## src/rtl/bcd_serial_addsub.sv

```systemverilog
// Digit-serial BCD adder/subtractor: one decimal digit per clock, least-significant
// digit first, decimal carry rippled through a register between digit slices.
module bcd_serial_addsub #(
    parameter int DIGITS = 4,
    parameter int IDXW   = 3
) (
    input  logic                clk,
    input  logic                reset,
    input  logic                start,
    input  logic                sub,
    input  logic [4*DIGITS-1:0] a,
    input  logic [4*DIGITS-1:0] b,
    output logic [4*DIGITS-1:0] sum,
    output logic                cout,
    output logic                err,
    output logic                busy,
    output logic                done
);
    localparam int              W        = 4 * DIGITS;
    localparam logic [IDXW-1:0] LAST_IDX = IDXW'(DIGITS - 1);

    typedef enum logic [1:0] {
        ST_IDLE = 2'd0,
        ST_RUN  = 2'd1,
        ST_DONE = 2'd2
    } state_t;

    // One decimal slice; subtract uses nine's complement of db plus the preset carry.
    function automatic logic [4:0] bcd_digit_step(input logic [3:0] da, input logic [3:0] db,
                                                  input logic sub_m, input logic cin);
        logic [3:0] bx;
        logic [4:0] t;
        logic [4:0] tc;
        logic [4:0] r;
        bx = sub_m ? (4'd9 - db) : db;
        t  = {1'b0, da} + {1'b0, bx} + {4'd0, cin};
        tc = t + 5'd6;
        if (t > 5'd9) begin
            r = {1'b1, tc[3:0]};
        end else begin
            r = {1'b0, t[3:0]};
        end
        return r;
    endfunction

    function automatic logic digit_invalid(input logic [3:0] d);
        return (d > 4'd9);
    endfunction

    state_t          state_q, state_d;
    logic [W-1:0]    a_q, a_d;
    logic [W-1:0]    b_q, b_d;
    logic [W-1:0]    res_q, res_d;
    logic            sub_q, sub_d;
    logic            carry_q, carry_d;
    logic            errac_q, errac_d;
    logic [IDXW-1:0] idx_q, idx_d;
    logic [W-1:0]    sum_q, sum_d;
    logic            cout_q, cout_d;
    logic            err_q, err_d;
    logic            busy_q, busy_d;
    logic            done_q, done_d;

    logic [4:0]      step_s;
    logic            dig_err_s;
    logic [W-1:0]    a_shift_s;
    logic [W-1:0]    b_shift_s;
    logic [W-1:0]    res_shift_s;

    assign step_s      = bcd_digit_step(a_q[3:0], b_q[3:0], sub_q, carry_q);
    assign dig_err_s   = digit_invalid(a_q[3:0]) | digit_invalid(b_q[3:0]);
    assign a_shift_s   = W'({4'd0, a_q} >> 4);
    assign b_shift_s   = W'({4'd0, b_q} >> 4);
    assign res_shift_s = W'({step_s[3:0], res_q} >> 4);

    // Next-state and next-output logic for the start/run/done sequence.
    always_comb begin
        state_d = state_q;
        a_d     = a_q;
        b_d     = b_q;
        res_d   = res_q;
        sub_d   = sub_q;
        carry_d = carry_q;
        errac_d = errac_q;
        idx_d   = idx_q;
        sum_d   = sum_q;
        cout_d  = cout_q;
        err_d   = err_q;
        busy_d  = busy_q;
        done_d  = 1'b0;
        case (state_q)
            ST_IDLE, ST_DONE: begin
                if (start) begin
                    a_d     = a;
                    b_d     = b;
                    sub_d   = sub;
                    carry_d = sub;
                    errac_d = 1'b0;
                    idx_d   = {IDXW{1'b0}};
                    res_d   = {W{1'b0}};
                    busy_d  = 1'b1;
                    state_d = ST_RUN;
                end else begin
                    busy_d  = 1'b0;
                    state_d = ST_IDLE;
                end
            end
            ST_RUN: begin
                a_d     = a_shift_s;
                b_d     = b_shift_s;
                res_d   = res_shift_s;
                carry_d = step_s[4];
                errac_d = errac_q | dig_err_s;
                idx_d   = idx_q + IDXW'(1);
                if (idx_q == LAST_IDX) begin
                    state_d = ST_DONE;
                    busy_d  = 1'b0;
                    done_d  = 1'b1;
                    if (errac_d) begin
                        sum_d  = {W{1'b0}};
                        cout_d = 1'b0;
                        err_d  = 1'b1;
                    end else begin
                        sum_d  = res_shift_s;
                        cout_d = step_s[4];
                        err_d  = 1'b0;
                    end
                end else begin
                    state_d = ST_RUN;
                end
            end
            default: begin
                state_d = ST_IDLE;
                busy_d  = 1'b0;
            end
        endcase
    end

    // State and output registers; reset aborts any operation in flight.
    always_ff @(posedge clk or posedge reset) begin
        if (reset) begin
            state_q <= ST_IDLE;
            a_q     <= {W{1'b0}};
            b_q     <= {W{1'b0}};
            res_q   <= {W{1'b0}};
            sub_q   <= 1'b0;
            carry_q <= 1'b0;
            errac_q <= 1'b0;
            idx_q   <= {IDXW{1'b0}};
            sum_q   <= {W{1'b0}};
            cout_q  <= 1'b0;
            err_q   <= 1'b0;
            busy_q  <= 1'b0;
            done_q  <= 1'b0;
        end else begin
            state_q <= state_d;
            a_q     <= a_d;
            b_q     <= b_d;
            res_q   <= res_d;
            sub_q   <= sub_d;
            carry_q <= carry_d;
            errac_q <= errac_d;
            idx_q   <= idx_d;
            sum_q   <= sum_d;
            cout_q  <= cout_d;
            err_q   <= err_d;
            busy_q  <= busy_d;
            done_q  <= done_d;
        end
    end

    assign sum  = sum_q;
    assign cout = cout_q;
    assign err  = err_q;
    assign busy = busy_q;
    assign done = done_q;

endmodule

```

## config.mk

```make
export PLATFORM = asap7
export DESIGN_NAME = bcd_serial_addsub
export DESIGN_NICKNAME = d
export VERILOG_FILES = /design/src/rtl/bcd_serial_addsub.sv
export SDC_FILE = /design/constraint.sdc
export NUM_CORES = 1
export LEC_CHECK = 0
export BUFFER_PORTS_ARGS = -buffer_cell BUFx3_ASAP7_75t_R
export CORE_MARGIN = 2
export CORE_UTILIZATION = 42
export CORNER = TC
export DETAILED_ROUTE_END_ITERATION = 6
export PLACE_DENSITY = 0.67
export SLEW_MARGIN = 20
export SYNTH_ARGS = -nofsm -noshare
export SYNTH_HDL_FRONTEND = slang
export SYNTH_SLANG_ARGS = --single-unit
```

## constraint.sdc

```tcl
# times in ps, capacitances in fF
create_clock -name clk -period 790 [get_ports clk]
set_input_delay 237 -clock clk [delete_from_list [all_inputs] [get_ports clk]]
set_output_delay 237 -clock clk [all_outputs]
set_load 1 [all_outputs]
```

Word level (Yosys, flattened, before mapping)

Cells that the tools add are included.

Flip-flop bits (word level): 76
Output and inout port bits: 20
Bits of input ports: 36
Word-level logic and storage cells: 59

Bitwise logic cells: 2
Equality and inequality tests: 5
Add/sub/neg operators: 5
Multiplexer cells: 25
Order comparisons: 3
Reductions and logical operators: 6

Operators with widths:

| operator                                                                         | number |
|---|---|
| 16-bit case mux with 2 select lines                                              | 3 |
| 16-bit two-way mux                                                               | 4 |
| 1-bit two-way mux                                                                | 9 |
| 4-bit greater-than comparator (second input constant)                            | 2 |
| 1-bit case mux with 2 select lines                                               | 3 |
| 3-bit case mux with 2 select lines                                               | 1 |
| 2-bit AND reduction                                                              | 3 |
| 4-bit by 4-bit adder with 5-bit output                                           | 1 |
| 5-bit by 1-bit adder with 5-bit output                                           | 1 |
| 5-bit by 4-bit greater-than comparator with 1-bit output (second input constant) | 1 |
| 5-bit two-way mux                                                                | 1 |
| 4-bit by 3-bit adder with 4-bit output (second input constant)                   | 1 |
| 4-bit two-way mux                                                                | 1 |
| 2-bit inequality test (second input constant)                                    | 2 |
| 2-bit case mux with 2 select lines                                               | 1 |
| 4-bit subtractor (first input constant)                                          | 1 |
| 3-bit by 1-bit adder with 3-bit output (second input constant)                   | 1 |
| 3-bit by 2-bit == test with 1-bit output (second input constant)                 | 1 |
| 3-bit two-way mux                                                                | 1 |
| 2-bit by 1-bit == test with 1-bit output (second input constant)                 | 1 |
| 2-bit == test (second input constant)                                            | 1 |
| 2-bit logical NOT                                                                | 1 |
| 2-bit two-way mux                                                                | 1 |
| 1-bit OR                                                                         | 2 |
| other kinds (2)                                                                  | 2 |

Depth between registers and ports, before layout

Gate-level depths: netlist (run 1).

Word-level depth: 7
Mapped depth: 12
Mapped depth without buffers: 11

Worst setup path before layout (run 1)

Ideal clock, no wire load.

Path type: reg-to-reg
Start point: reg sub_q
End point: reg sum_q[14], in the netlist sum[14]
Data required time: 763.6 ps
Period minus slack after synthesis: 429.1 ps
Slack: 360.9 ps
Arrival time: 402.8 ps
Buffers on the path: 1
Library setup time: 26.4 ps
Cell stages (with the launch flop): 13
Cells stage by stage: DFFASRHQNx1 -> BUFx3 -> XNOR2x2 -> FAx1 -> INVx1 -> AO21x1 -> AOI211x1 -> FAx1 -> INVx1 -> OR4x1 -> OA21x2 -> OA22x2 -> OAI22x1

Word-level cells in the longest chain between the ends: 6
Elaborated cells between the ends (all ways): 7
Those cells by class: 3 x add/sub; 1 x order compare; 3 x mux

Ends and longest elaborated chain:

| item                                                                                                                      | line   | text |
|---|---|---|
| start: declaration                                                                                                        | 54     | `logic sub_q, sub_d;` |
| start signal: assignment                                                                                                  | 160    | `sub_q <= sub_d;` |
| 4-bit two-way mux *                                                                                                       | 35     | `bx = sub_m ? (4'd9 - db) : db;` |
| 4-bit by 4-bit adder with 5-bit output *                                                                                  | 36     | `t = {1'b0, da} + {1'b0, bx} + {4'd0, cin};` |
| 5-bit by 1-bit adder with 5-bit output *                                                                                  | 36     |  |
| 4-bit by 3-bit adder with 4-bit output / 5-bit by 4-bit greater-than comparator with 1-bit output (equally long branches) | 37, 38 |  |
| 5-bit two-way mux *                                                                                                       | 38     | `if (t > 5'd9) begin` |
| 16-bit two-way mux *                                                                                                      | 119    | `if (errac_d) begin` |
| end signal: assignment                                                                                                    | 150    | `sum_q <= {W{1'b0}};` |
| end signal: assignment                                                                                                    | 164    | `sum_q <= sum_d;` |
| end: declaration                                                                                                          | 58     | `logic [W-1:0] sum_q, sum_d;` |

Mark *: on every way between the ends. The rest lies on a longest branch, timed or not.
A chain may end at the register's enable or synchronous reset.

Final worst setup path (run 1)

Start point: reg state_q[0]
End point: reg cout_q, in the netlist cout

Word-level cells in the longest chain between the ends: 2

Ends and longest elaborated chain:

| item                                     | line | text |
|---|---|---|
| start: declaration                       | 50   | `state_t state_q, state_d;` |
| start signal: assignment                 | 156  | `state_q <= state_d;` |
| 2-bit by 1-bit == test with 1-bit output | 91   | `case (state_q)` |
| 2-bit AND reduction (no source line)     | --   |  |
| end signal: assignment                   | 165  | `cout_q <= cout_d;` |
| end: declaration                         | 59   | `logic cout_q, cout_d;` |

No other way between the ends.

==> summary.txt, run 1 <==
Status
  • Outcome: completed

Drt
  • Vias: 3,328
  • 1st-iter DRT viols: 163
  • DRC viols: 0
  • ANT nets after route: 0
  • Routed vias/inst: between 6 and 7
  • Aggregate routed wire length: 953 um
  • First-pass iteration count of the detailed router: 4
  • Routed WL per cell: 1.91 um

Synthesis
  • Main combinational cell family by area after synthesis: compound AO/OA/AOI/OAI gates
  • Seq/Total Area, Yosys: between 50 and 60%
  • Seq cells post-synth: 71
  • XOR/XNOR share of the synthesized area: between 1.5 and 2%
  • Syn. warnings: 1
  • Synth top area share: around 56%
  • Fraction of registers with async set or reset after synthesis: 100%
  • Cell taking the most area after synthesis: DFFASRHQNx1
  • Adder-cell share of the synthesized area: 1.27%
  • Syn Inst Count: about 300
  • Compound-Gate Fraction of Synth Area: 26.2%
  • Ys flop type: DFFASRHQNx1
  • Simple-Gate Fraction of Synth Area: 6.38%
  • Count of different cell masters after synthesis: 28
  • Mapped cell area: ~48 um2
  • Post-Syn Area per Cell: 0.162 um2
  • Synth top area cells: DFFASRHQNx1 56%, AO32x1 8.0%, OAI22x1 6.3%

Worst setup path
  • Family with the most delay on the worst path: simple AND/OR/NAND/NOR gates
  • Crit path cell chain: INVx1 > NAND2x1 > NOR2x1 > BUFx3 > NAND2x1 > INVx1 > AO22x1
  • Cell count along the critical path: 7
  • CP max stage cell: NAND2x1
  • Req. time, crit path: 849 ps
  • Crit Path Category: flip-flop to flip-flop
  • Crit-path max cell delay: roughly 120 ps
  • Reg-to-reg slack, setup: 247 ps
  • Crit path DAT: 602 ps
  • Max Fanout on Critical Path: 24
  • CP Launch Type: flip-flop
  • Reg2Reg Depth: 7
  • Worst setup EP type: flip-flop
  • WP buf/inv: 3

STA
  • Slew Viols, Final: 0
  • Skew final: 4.61 ps
  • Slew margin rel.: 42.6%
  • Worst-Margin Slew: 184 ps
  • Max Clk Rate: between 1.5 and 2 GHz
  • Setup TNS: 0 ps
  • Final worst setup slack: 247 ps
  • Setup violations, final: 0
  • Final hold vios: 0
  • Unrepaired setup endpoints after global routing: no
  • Minimum clock period: 543 ps
  • Period utilization: between 60% and 70%

Layout
  • Final Net Count: roughly 460
  • Area added between synthesis and finish: 22.3%
  • Antenna Cells: 0
  • Fill cells: between 500 and 600
  • Multi-input gate area: ~17 um2
  • Most frequent cells in the layout: 71 x DFFASRHQNx1, 71 x TIEHIx1, 57 x BUFx3
  • Final Util: 52.7%
  • Register area: 26.9 um2
  • Layout cell share with drive strength beyond 1: 23.9%

Clocking
  • CTS tree: built
  • H-tree depth: 3
  • Later-pin clock latency in the skew report: 65 ps
  • CTS Buf Count: 9
  • Cts hold-fix bufs: 0
  • CTS max path bufs: 2
  • Count of cells resized by post-cts repair: 0
  • Sink Count: 71
  • Clock tree root driver cell: BUFx4
  • Setup Fix Bufs, Post-CTS: 0
  • Clock Pin Slew Worst Setup and Hold Paths: 25 ps

Pwr
  • Power Internal: 0.336 mW
  • Sequential Power Share: 35.1%
  • Combinational share of power: 50.9%
  • Net Switching: 0.231 mW
  • Clock power frac: ~14%
  • Net Sw Frac: 40.7%
  • VDD IR-drop max: 2.97 mV
  • Total power: between 0.5 and 0.6 mW
  • PD cells: 9610 nW/um2
  • P_leak: approximately 35 nW

Hold path
  • Hold path cells: 1
  • HP Class: flip-flop to flip-flop

Floorplanning
  • Num ports: between 50 and 60
  • Core area: 112 um2
  • Die height: between 10 and 15 um
  • Die Area: 217 um2
  • Width of the die: 14.7 um
  • Initial core utilization: 43.1%
  • Row count: 39

Place
  • Hpwl dp: approximately 700 um
  • Routability cong.: 0.537
  • Port bufs: 55
  • Pre-CTS worst setup slack: 251 ps

Global route
  • Tot GR Track Use: 5.62%
  • Pin count of the biggest net entering global routing: 45
  • First-pass GRT wire length: between 1.5 and 2 mm
  • Vias in the first global route: approximately 3,100
  • Grt total ovfl: 0

Flow run
  • Max Cap Viol: 0
[per-stage QoR]
stage	hold WS (ps)	instances	instance area, um2
2_1_floorplan	55.1	368	51.3
3_3_place_gp	57.4	484	57.1
3_5_place_dp	57.1	484	57.1
4_1_cts	56.3	500	59.0
5_1_grt	56.8	500	59.0
6_report	55.9	500	59.0
[power groups by stage]
stage          Combinational (mW)  Clock (mW)  Sequential, mW
5_1_grt                     0.306      0.0838           0.203
3_5_place_dp                0.289           0           0.203
4_1_cts                     0.290      0.0798           0.200
2_1_floorplan               0.257           0           0.191
6_report                    0.289      0.0791           0.199
3_3_place_gp                0.286           0           0.202
[sequential cells by signal (all words and copies together) (netlist names)]
signal and flops:
sum 16, state_q 1, done 1, b_q 16, res_q 12, err 1, cout 1, idx_q 3
busy 1, sub_q 1, a_q 16, errac_q 1, carry_q 1
[cells by family after synthesis]
group | count (synthesis)
other cells | 1
fa+ha+maj | 3
flops | 71
buf+inv | 76
simple gates | 34
compound gates | 107
xor+xnor | 6
[cell usage after synthesis, types with 2 or more instances]
library cell / number
DFFASRHQNx1: 71
INVx1: 57
AO32x1: 33
AO21x1: 27
OAI22x1: 21
BUFx2: 17
NAND2x1: 9
AND2x2: 8
NOR2x1: 7
AO221x1: 5
OAI21x1: 5
AO22x1: 4
OA211x2: 4
OA21x2: 4
OR3x1: 4
XNOR2x2: 4
AOI211x1: 3
FAx1: 3
OR2x2: 2
XOR2x2: 2
[cell type report]
cell class,instances,share of cell area [%]
Clock buffer,12,2.50
Clock inverter,4,0.741
Multi-Input combinational cell,150,29.3
Tap cell,78,3.85
Sequential cell,71,45.6
Timing Repair Buffer,57,8.45
Tie cell,71,5.26
Inverter,57,4.25
[final timing paths]
kind | start | end
min in group asynchronous | reset | sum[4]
worst max register to register | state_q[0] | cout
worst max-delay path | state_q[0] | cout
worst min-delay path | sum[0] | sum[0]
worst min register to register | sum[0] | sum[0]
max in group asynchronous | reset | b_q[15]
[layer usage]
metal | share of wire (%) | global-route usage (%) | wire length (um) | vias to the layer above
M1 | - | - | - | 1204
M2 | 37 | 12.7 | 353 | 1878
M3 | 44 | 9.81 | 423 | 215
M4 | 15 | 3.95 | 146 | 31
M5 | 3.3 | 1.47 | 31 | 0
M6 | 0 | 0 | 0 | 0
M7 | 0 | 0 | 0 | -
[worst register-to-register path, delay by kind of cell (launching register included)]
kind	cells	stage delay (ps)
compound gates	1	37
buf+inv	3	170
flops	1	93
simple gates	3	238
No activity file was read; power rests on OpenSTA's default activity.
==> run 2: changes to the inputs <==
clock period = 512 ps   (was 790 ps; I/O delays follow)
==> summary.txt, run 2 (same netlist as run 1, synthesis figures left out) <==
Drt
  • M3 routed WL: 439 um (+3.8%)
  • Aggregate routed wire length: 977 um (+2.5%)
  • Vias: 3,362 (+1.0%)
  • 1st-iter DRT viols: 89 (-45%)
  • M4 routed WL: 134 um (-8.2%)
  • First-pass iteration count of the detailed router: 4 (unchanged)
  • Routed M2 length: 371 um (+5.1%)
  • Routed WL per cell: 1.93 um (+1.5%)
  • Routed vias/inst: 6.66 (about the same)
  • DRC viols: 0 (unchanged)
  • ANT nets after route: 0 (unchanged)

Floorplanning
  • Die height: 14.7 um (unchanged)
  • Core area: 112 um2 (unchanged)
  • Num ports: 56 (unchanged)
  • Width of the die: 14.7 um (unchanged)
  • Initial core utilization: 43.1% (unchanged)
  • Row count: 39 (unchanged)
  • Die Area: 217 um2 (unchanged)

STA
  • Max Clk Rate: 2.28 GHz (+24%)
  • Slew margin rel.: 49.6% (+7.1 points)
  • Skew final: 4.09 ps (-0.524 ps)
  • Final worst setup slack: 73.2 ps (-174 ps)
  • Setup TNS: 0 ps (unchanged)
  • Final hold vios: 0 (unchanged)
  • Setup violations, final: 0 (unchanged)
  • Worst-Margin Slew: 161 ps (-22.6 ps)
  • Period utilization: 85.7% (+17 points)
  • Slew Viols, Final: 0 (unchanged)
  • Hold WS: 53.2 ps (-2.67 ps)
  • Minimum clock period: 439 ps (-104 ps)
  • Unrepaired setup endpoints after global routing: no

Worst setup path
  • CP Launch Type: flip-flop
  • Worst setup EP type: flip-flop
  • Req. time, crit path: 555 ps (-294 ps)
  • R2R Path End: sum[14]
  • Reg2Reg Depth: 11 (+4)
  • Crit path cell chain: XNOR2x2 > FAx1 > INVx1 > AO21x1 > AOI211x1 > FAx1 > INVx1 > OR4x1 > OA21x2 > OA22x2 > OAI22x1
  • Worst r2r src: b_q[0]
  • CP max stage cell: DFFASRHQNx1
  • Crit path DAT: 482 ps (-120 ps)
  • Crit Path Category: flip-flop to flip-flop
  • Crit-path max cell delay: 69 ps (-48 ps)
  • Max Fanout on Critical Path: 5 (-79%)
  • Reg-to-reg slack, setup: 73 ps (-174 ps)

Layout
  • Layout cell share with drive strength beyond 1: 24.8% (+0.89 points)
  • Final Net Count: 461 (+1.1%)
  • Area added between synthesis and finish: 22.8%
  • Fill cells: 575 (-1.0%)
  • Register area: 26.9 um2 (unchanged)
  • Most frequent cells in the layout: 71 x DFFASRHQNx1, 71 x TIEHIx1, 61 x BUFx3
  • Antenna Cells: 0 (unchanged)
  • Finished Layout Cells: 505 (+1.0%)
  • Multi-input gate area: 17.3 um2 (unchanged)

Clocking
  • Clock tree root driver cell: BUFx4
  • Later-pin clock latency in the skew report: 64 ps (about the same)
  • Sink Count: 71 (unchanged)
  • CTS Buf Count: 9 (unchanged)
  • CTS max path bufs: 2 (unchanged)
  • Setup Fix Bufs, Post-CTS: 0 (unchanged)
  • H-tree depth: 3 (unchanged)
  • Cts hold-fix bufs: 0 (unchanged)
  • Count of cells resized by post-cts repair: 0 (unchanged)
  • CTS tree: built
  • Clock Pin Slew Worst Setup and Hold Paths: 25 ps (about the same)

Status
  • Outcome: completed

Global route
  • Pin count of the biggest net entering global routing: 37 (-18%)
  • Grt total ovfl: 0 (unchanged)
  • Tot GR Track Use: 5.69% (+0.073 points)
  • Vias in the first global route: 3,072 (-1.4%)
  • First-pass GRT wire length: 1.59 mm (+1.9%)

Place
  • Placed insts: 489 (+1.0%)
  • Routability cong.: 0.556 (+3.6%)
  • Pre-CTS worst setup slack: 76.7 ps (-174 ps)
  • Hpwl dp: 708 um (+1.7%)
  • Port bufs: 55 (unchanged)

Hold path
  • Endpoint of the worst hold path: res_q[8]
  • HP Class: flip-flop to flip-flop
  • Min-delay src: res_q[12]
  • Hold path cells: 1 (unchanged)

Pwr
  • Total power: 0.870 mW (+54%)
  • PD cells: 14,700 nW/um2 (+53%)
  • VDD IR-drop max: 5.38 mV (+81%)
  • P_leak: 35.7 nW (+0.80%)

Flow run
  • Max Cap Viol: 0 (unchanged)
## run 2: changes by cell type in the layout (fill, tap and decap cells not counted)
cell,delta
INVx6,-1
INVx5,-1
INVx3,+3
BUFx3,+4
BUFx6f,+1
BUFx8,-2
INVx4,+1
## run 2: area by class of cell
class	count	share of cell area, %
clock inverter	6	0.886
sequential	71	45.4
timing repair buffer	62	9.25
inverter	57	4.23
clock buffer	10	1.90
tap	78	3.84
multi-input combinational	150	29.2
tie	71	5.24
## run 2: report_power, final
part | switching, mW | internal [mW] | total (mW) | leakage, nW
Combinational | 0.244 | 0.219 | 0.463 | 22.3
Sequential | 0.0503 | 0.248 | 0.298 | 11.4
Clock | 0.0637 | 0.0457 | 0.109 | 2.00
## run 2: per-layer routing
metal	part of all wire, %	global-route usage [%]
M5	3.2	1.60
M7	0	0
M3	45	10.2
M2	38	12.9
M4	14	3.51
M6	0	0
## run 2: through the flow
step           utilization [%]  instance area, um2
6_report                  52.9                59.2
3_3_place_gp              51.4                57.6
5_1_grt                   52.9                59.2
3_5_place_dp              51.4                57.6
4_1_cts                   52.9                59.2
2_1_floorplan                -                51.3
## run 2: worst max-delay path by stage
stage | from | to | cells after the start | slack [ps]
2_1_floorplan | sub_q | sum[14] | 12 | 83
3_3_place_gp | b_q[0] | sum[14] | 11 | 91
3_5_place_dp | b_q[0] | res_q[14] | 11 | 77
4_1_cts | b_q[0] | sum[14] | 11 | 75
5_1_grt | b_q[0] | sum[14] | 11 | 58
6_report | b_q[0] | sum[14] | 11 | 73
## run 2: worst max-delay path: cells and delay by family (launching register included)
kind | cells | cell delay (ps)
adder cells (fa/ha/maj) | 2 | 92
flip-flops | 1 | 69
buffers and inverters | 2 | 53
XOR/XNOR | 1 | 36
AND/OR/NAND/NOR | 1 | 38
AO/OA/AOI/OAI | 5 | 130
==> run 3: changes to the inputs <==
CORE_ASPECT_RATIO = 1.5   (was not set)
SETUP_SLACK_MARGIN = 15.0   (was not set)
==> summary.txt, run 3 (same netlist as run 1, synthesis figures left out) <==
Drt
  • Aggregate routed wire length: 1.01 mm (+3.6%)
  • Top layer in use: M5
  • Routed vias/inst: 6.35 (-4.6%)
  • Vias: 3,322 (-1.2%)
  • M4 routed WL: 139 um (+3.7%)
  • M3 routed WL: 515 um (+17%)
  • Routed M2 length: 330 um (-11%)
  • 1st-iter DRT viols: 100 (+12%)
  • Routed WL per cell: 1.93 um (about the same)
  • First-pass iteration count of the detailed router: 4 (unchanged)
  • DRC viols: 0 (unchanged)
  • ANT nets after route: 0 (unchanged)

Layout
  • Fill cells: 601 (+4.5%)
  • Antenna Cells: 0 (unchanged)
  • Design area: 60.0 um2 (+1.2%)
  • Final Net Count: 461 (unchanged)
  • Layout cell share with drive strength beyond 1: 24.8% (unchanged)
  • Most frequent cells in the layout: 71 x DFFASRHQNx1, 71 x TIEHIx1, 61 x BUFx3
  • Area added between synthesis and finish: 24.3%

Worst setup path
  • Max Fanout on Critical Path: 5 (unchanged)
  • Worst Setup SP: b_q[0]
  • Worst r2r src: b_q[0]
  • R2R Path End: sum[14]
  • Critical Path Sink: sum[14]
  • CP Launch Type: flip-flop
  • Req. time, crit path: 553 ps (-2 ps)
  • Worst setup EP type: flip-flop
  • Reg-to-reg slack, setup: 77 ps (+3 ps)
  • Reg2Reg Depth: 11 (unchanged)
  • Crit Path Category: flip-flop to flip-flop
  • Crit path DAT: 477 ps (-5 ps)

Status
  • Outcome: completed

Clocking
  • CTS max path bufs: 2 (unchanged)
  • Sink Count: 71 (unchanged)
  • Count of cells resized by post-cts repair: 0 (unchanged)
  • Later-pin clock latency in the skew report: 63 ps (about the same)
  • Cts hold-fix bufs: 0 (unchanged)
  • Clock tree root driver cell: BUFx4
  • Setup Fix Bufs, Post-CTS: 0 (unchanged)
  • H-tree depth: 3 (unchanged)
  • Clock Pin Slew Worst Setup and Hold Paths: 24 ps (about the same)
  • CTS Buf Count: 9 (unchanged)
  • CTS tree: built

Pwr
  • VDD IR-drop max: 3.75 mV (-30%)
  • PD cells: 14,600 nW/um2 (-0.66%)
  • P_leak: 36.1 nW (+1.0%)

STA
  • Minimum clock period: 435 ps (-3.42 ps)
  • Skew final: 4.81 ps (+0.724 ps)
  • Max Clk Rate: 2.30 GHz (+0.79%)
  • Worst-Margin Slew: 169 ps (+8.07 ps)
  • Final hold vios: 0 (unchanged)
  • Period utilization: 85.0% (-0.67 points)
  • Slew margin rel.: 47.1% (-2.5 points)
  • Slew Viols, Final: 0 (unchanged)
  • Setup TNS: 0 ps (unchanged)
  • Unrepaired setup endpoints after global routing: no
  • Setup violations, final: 0 (unchanged)

Floorplanning
  • Row count: 48 (+23%)
  • Initial core utilization: 42.8% (-0.25 points)
  • Die height: 17.1 um (+16%)
  • Die Area: 218 um2 (+0.81%)
  • Width of the die: 12.7 um (-13%)
  • Num ports: 56 (unchanged)
  • Core area: 113 um2 (+0.59%)

Global route
  • Tot GR Track Use: 5.65% (-0.042 points)
  • Pin count of the biggest net entering global routing: 37 (unchanged)
  • Vias in the first global route: 3,153 (+2.6%)
  • Grt total ovfl: 0 (unchanged)
  • First-pass GRT wire length: 1.61 mm (+0.88%)

Place
  • Port bufs: 55 (unchanged)
  • Routability cong.: 0.534 (-3.9%)
  • Placed cell area: 58.1 um2 (+0.91%)
  • Hpwl dp: 742 um (+4.8%)

Hold path
  • HP Class: flip-flop to flip-flop

Flow run
  • Max Cap Viol: 0 (unchanged)
## run 3: worst max-delay path, cell delays in order (launching register included)
cell and delay, ps:
DFFASRHQNx1 69, XNOR2x2 36, FAx1 26, INVx1 24
AO21x1 25, AOI211x1 36, FAx1 63, INVx1 27
OR4x1 38, OA21x2 25, OA22x2 30, OAI22x1 15
## run 3: layout make-up
class / instances / area (um2) / area share (%)
Sequential cell: 71 / 26.9 / 44.9
Inverter: 57 / 2.51 / 4.18
Multi-Input combinational cell: 150 / 17.3 / 28.9
Tap cell: 96 / 2.80 / 4.67
Timing Repair Buffer: 62 / 5.48 / 9.14
Clock buffer: 13 / 1.57 / 2.63
Tie cell: 71 / 3.11 / 5.18
Clock inverter: 3 / 0.277 / 0.462
## run 3: report_power, final
group	switching, mW	leakage, nW	total [mW]	internal, mW
Sequential	0.0539	11.4	0.302	0.248
Combinational	0.238	22.4	0.456	0.218
Clock	0.0585	2.33	0.118	0.0592
## run 3: worst min-delay path by stage
stage	from	end	slack, ps	cells after the start
detailed placement	sum[2]	sum[2]	58	1
CTS	sum[2]	sum[2]	57	1
finish	res_q[13]	res_q[9]	57	1
global placement	res_q[13]	res_q[9]	56	1
global route	res_q[13]	res_q[9]	57	1
floorplan	sum[14]	sum[14]	55	1
## run 3: layer usage
layer,global-route usage [%],up-vias
M7,0,-
M6,0,0
M5,1.58,0
M4,3.17,27
M3,11.5,210
M2,11.4,1871
M1,-,1214
## run 3: per-stage QoR
| stage | util [%] | worst slack [ps] | instances | total power, mW | hold WS (ps) |
|---|---|---|---|---|---|
| 6_report | 53.2 | 76.6 | 523 | 0.875 | 56.8 |
| 5_1_grt | 53.2 | 54.1 | 523 | 0.914 | 57.4 |
| 4_1_cts | 53.2 | 74.0 | 523 | 0.881 | 57.0 |
| 3_5_place_dp | 51.6 | 77.8 | 507 | 0.765 | 57.6 |
| 3_3_place_gp | 51.6 | 85.7 | 507 | 0.757 | 56.4 |
| 2_1_floorplan | - | 82.9 | 368 | 0.692 | 55.1 |
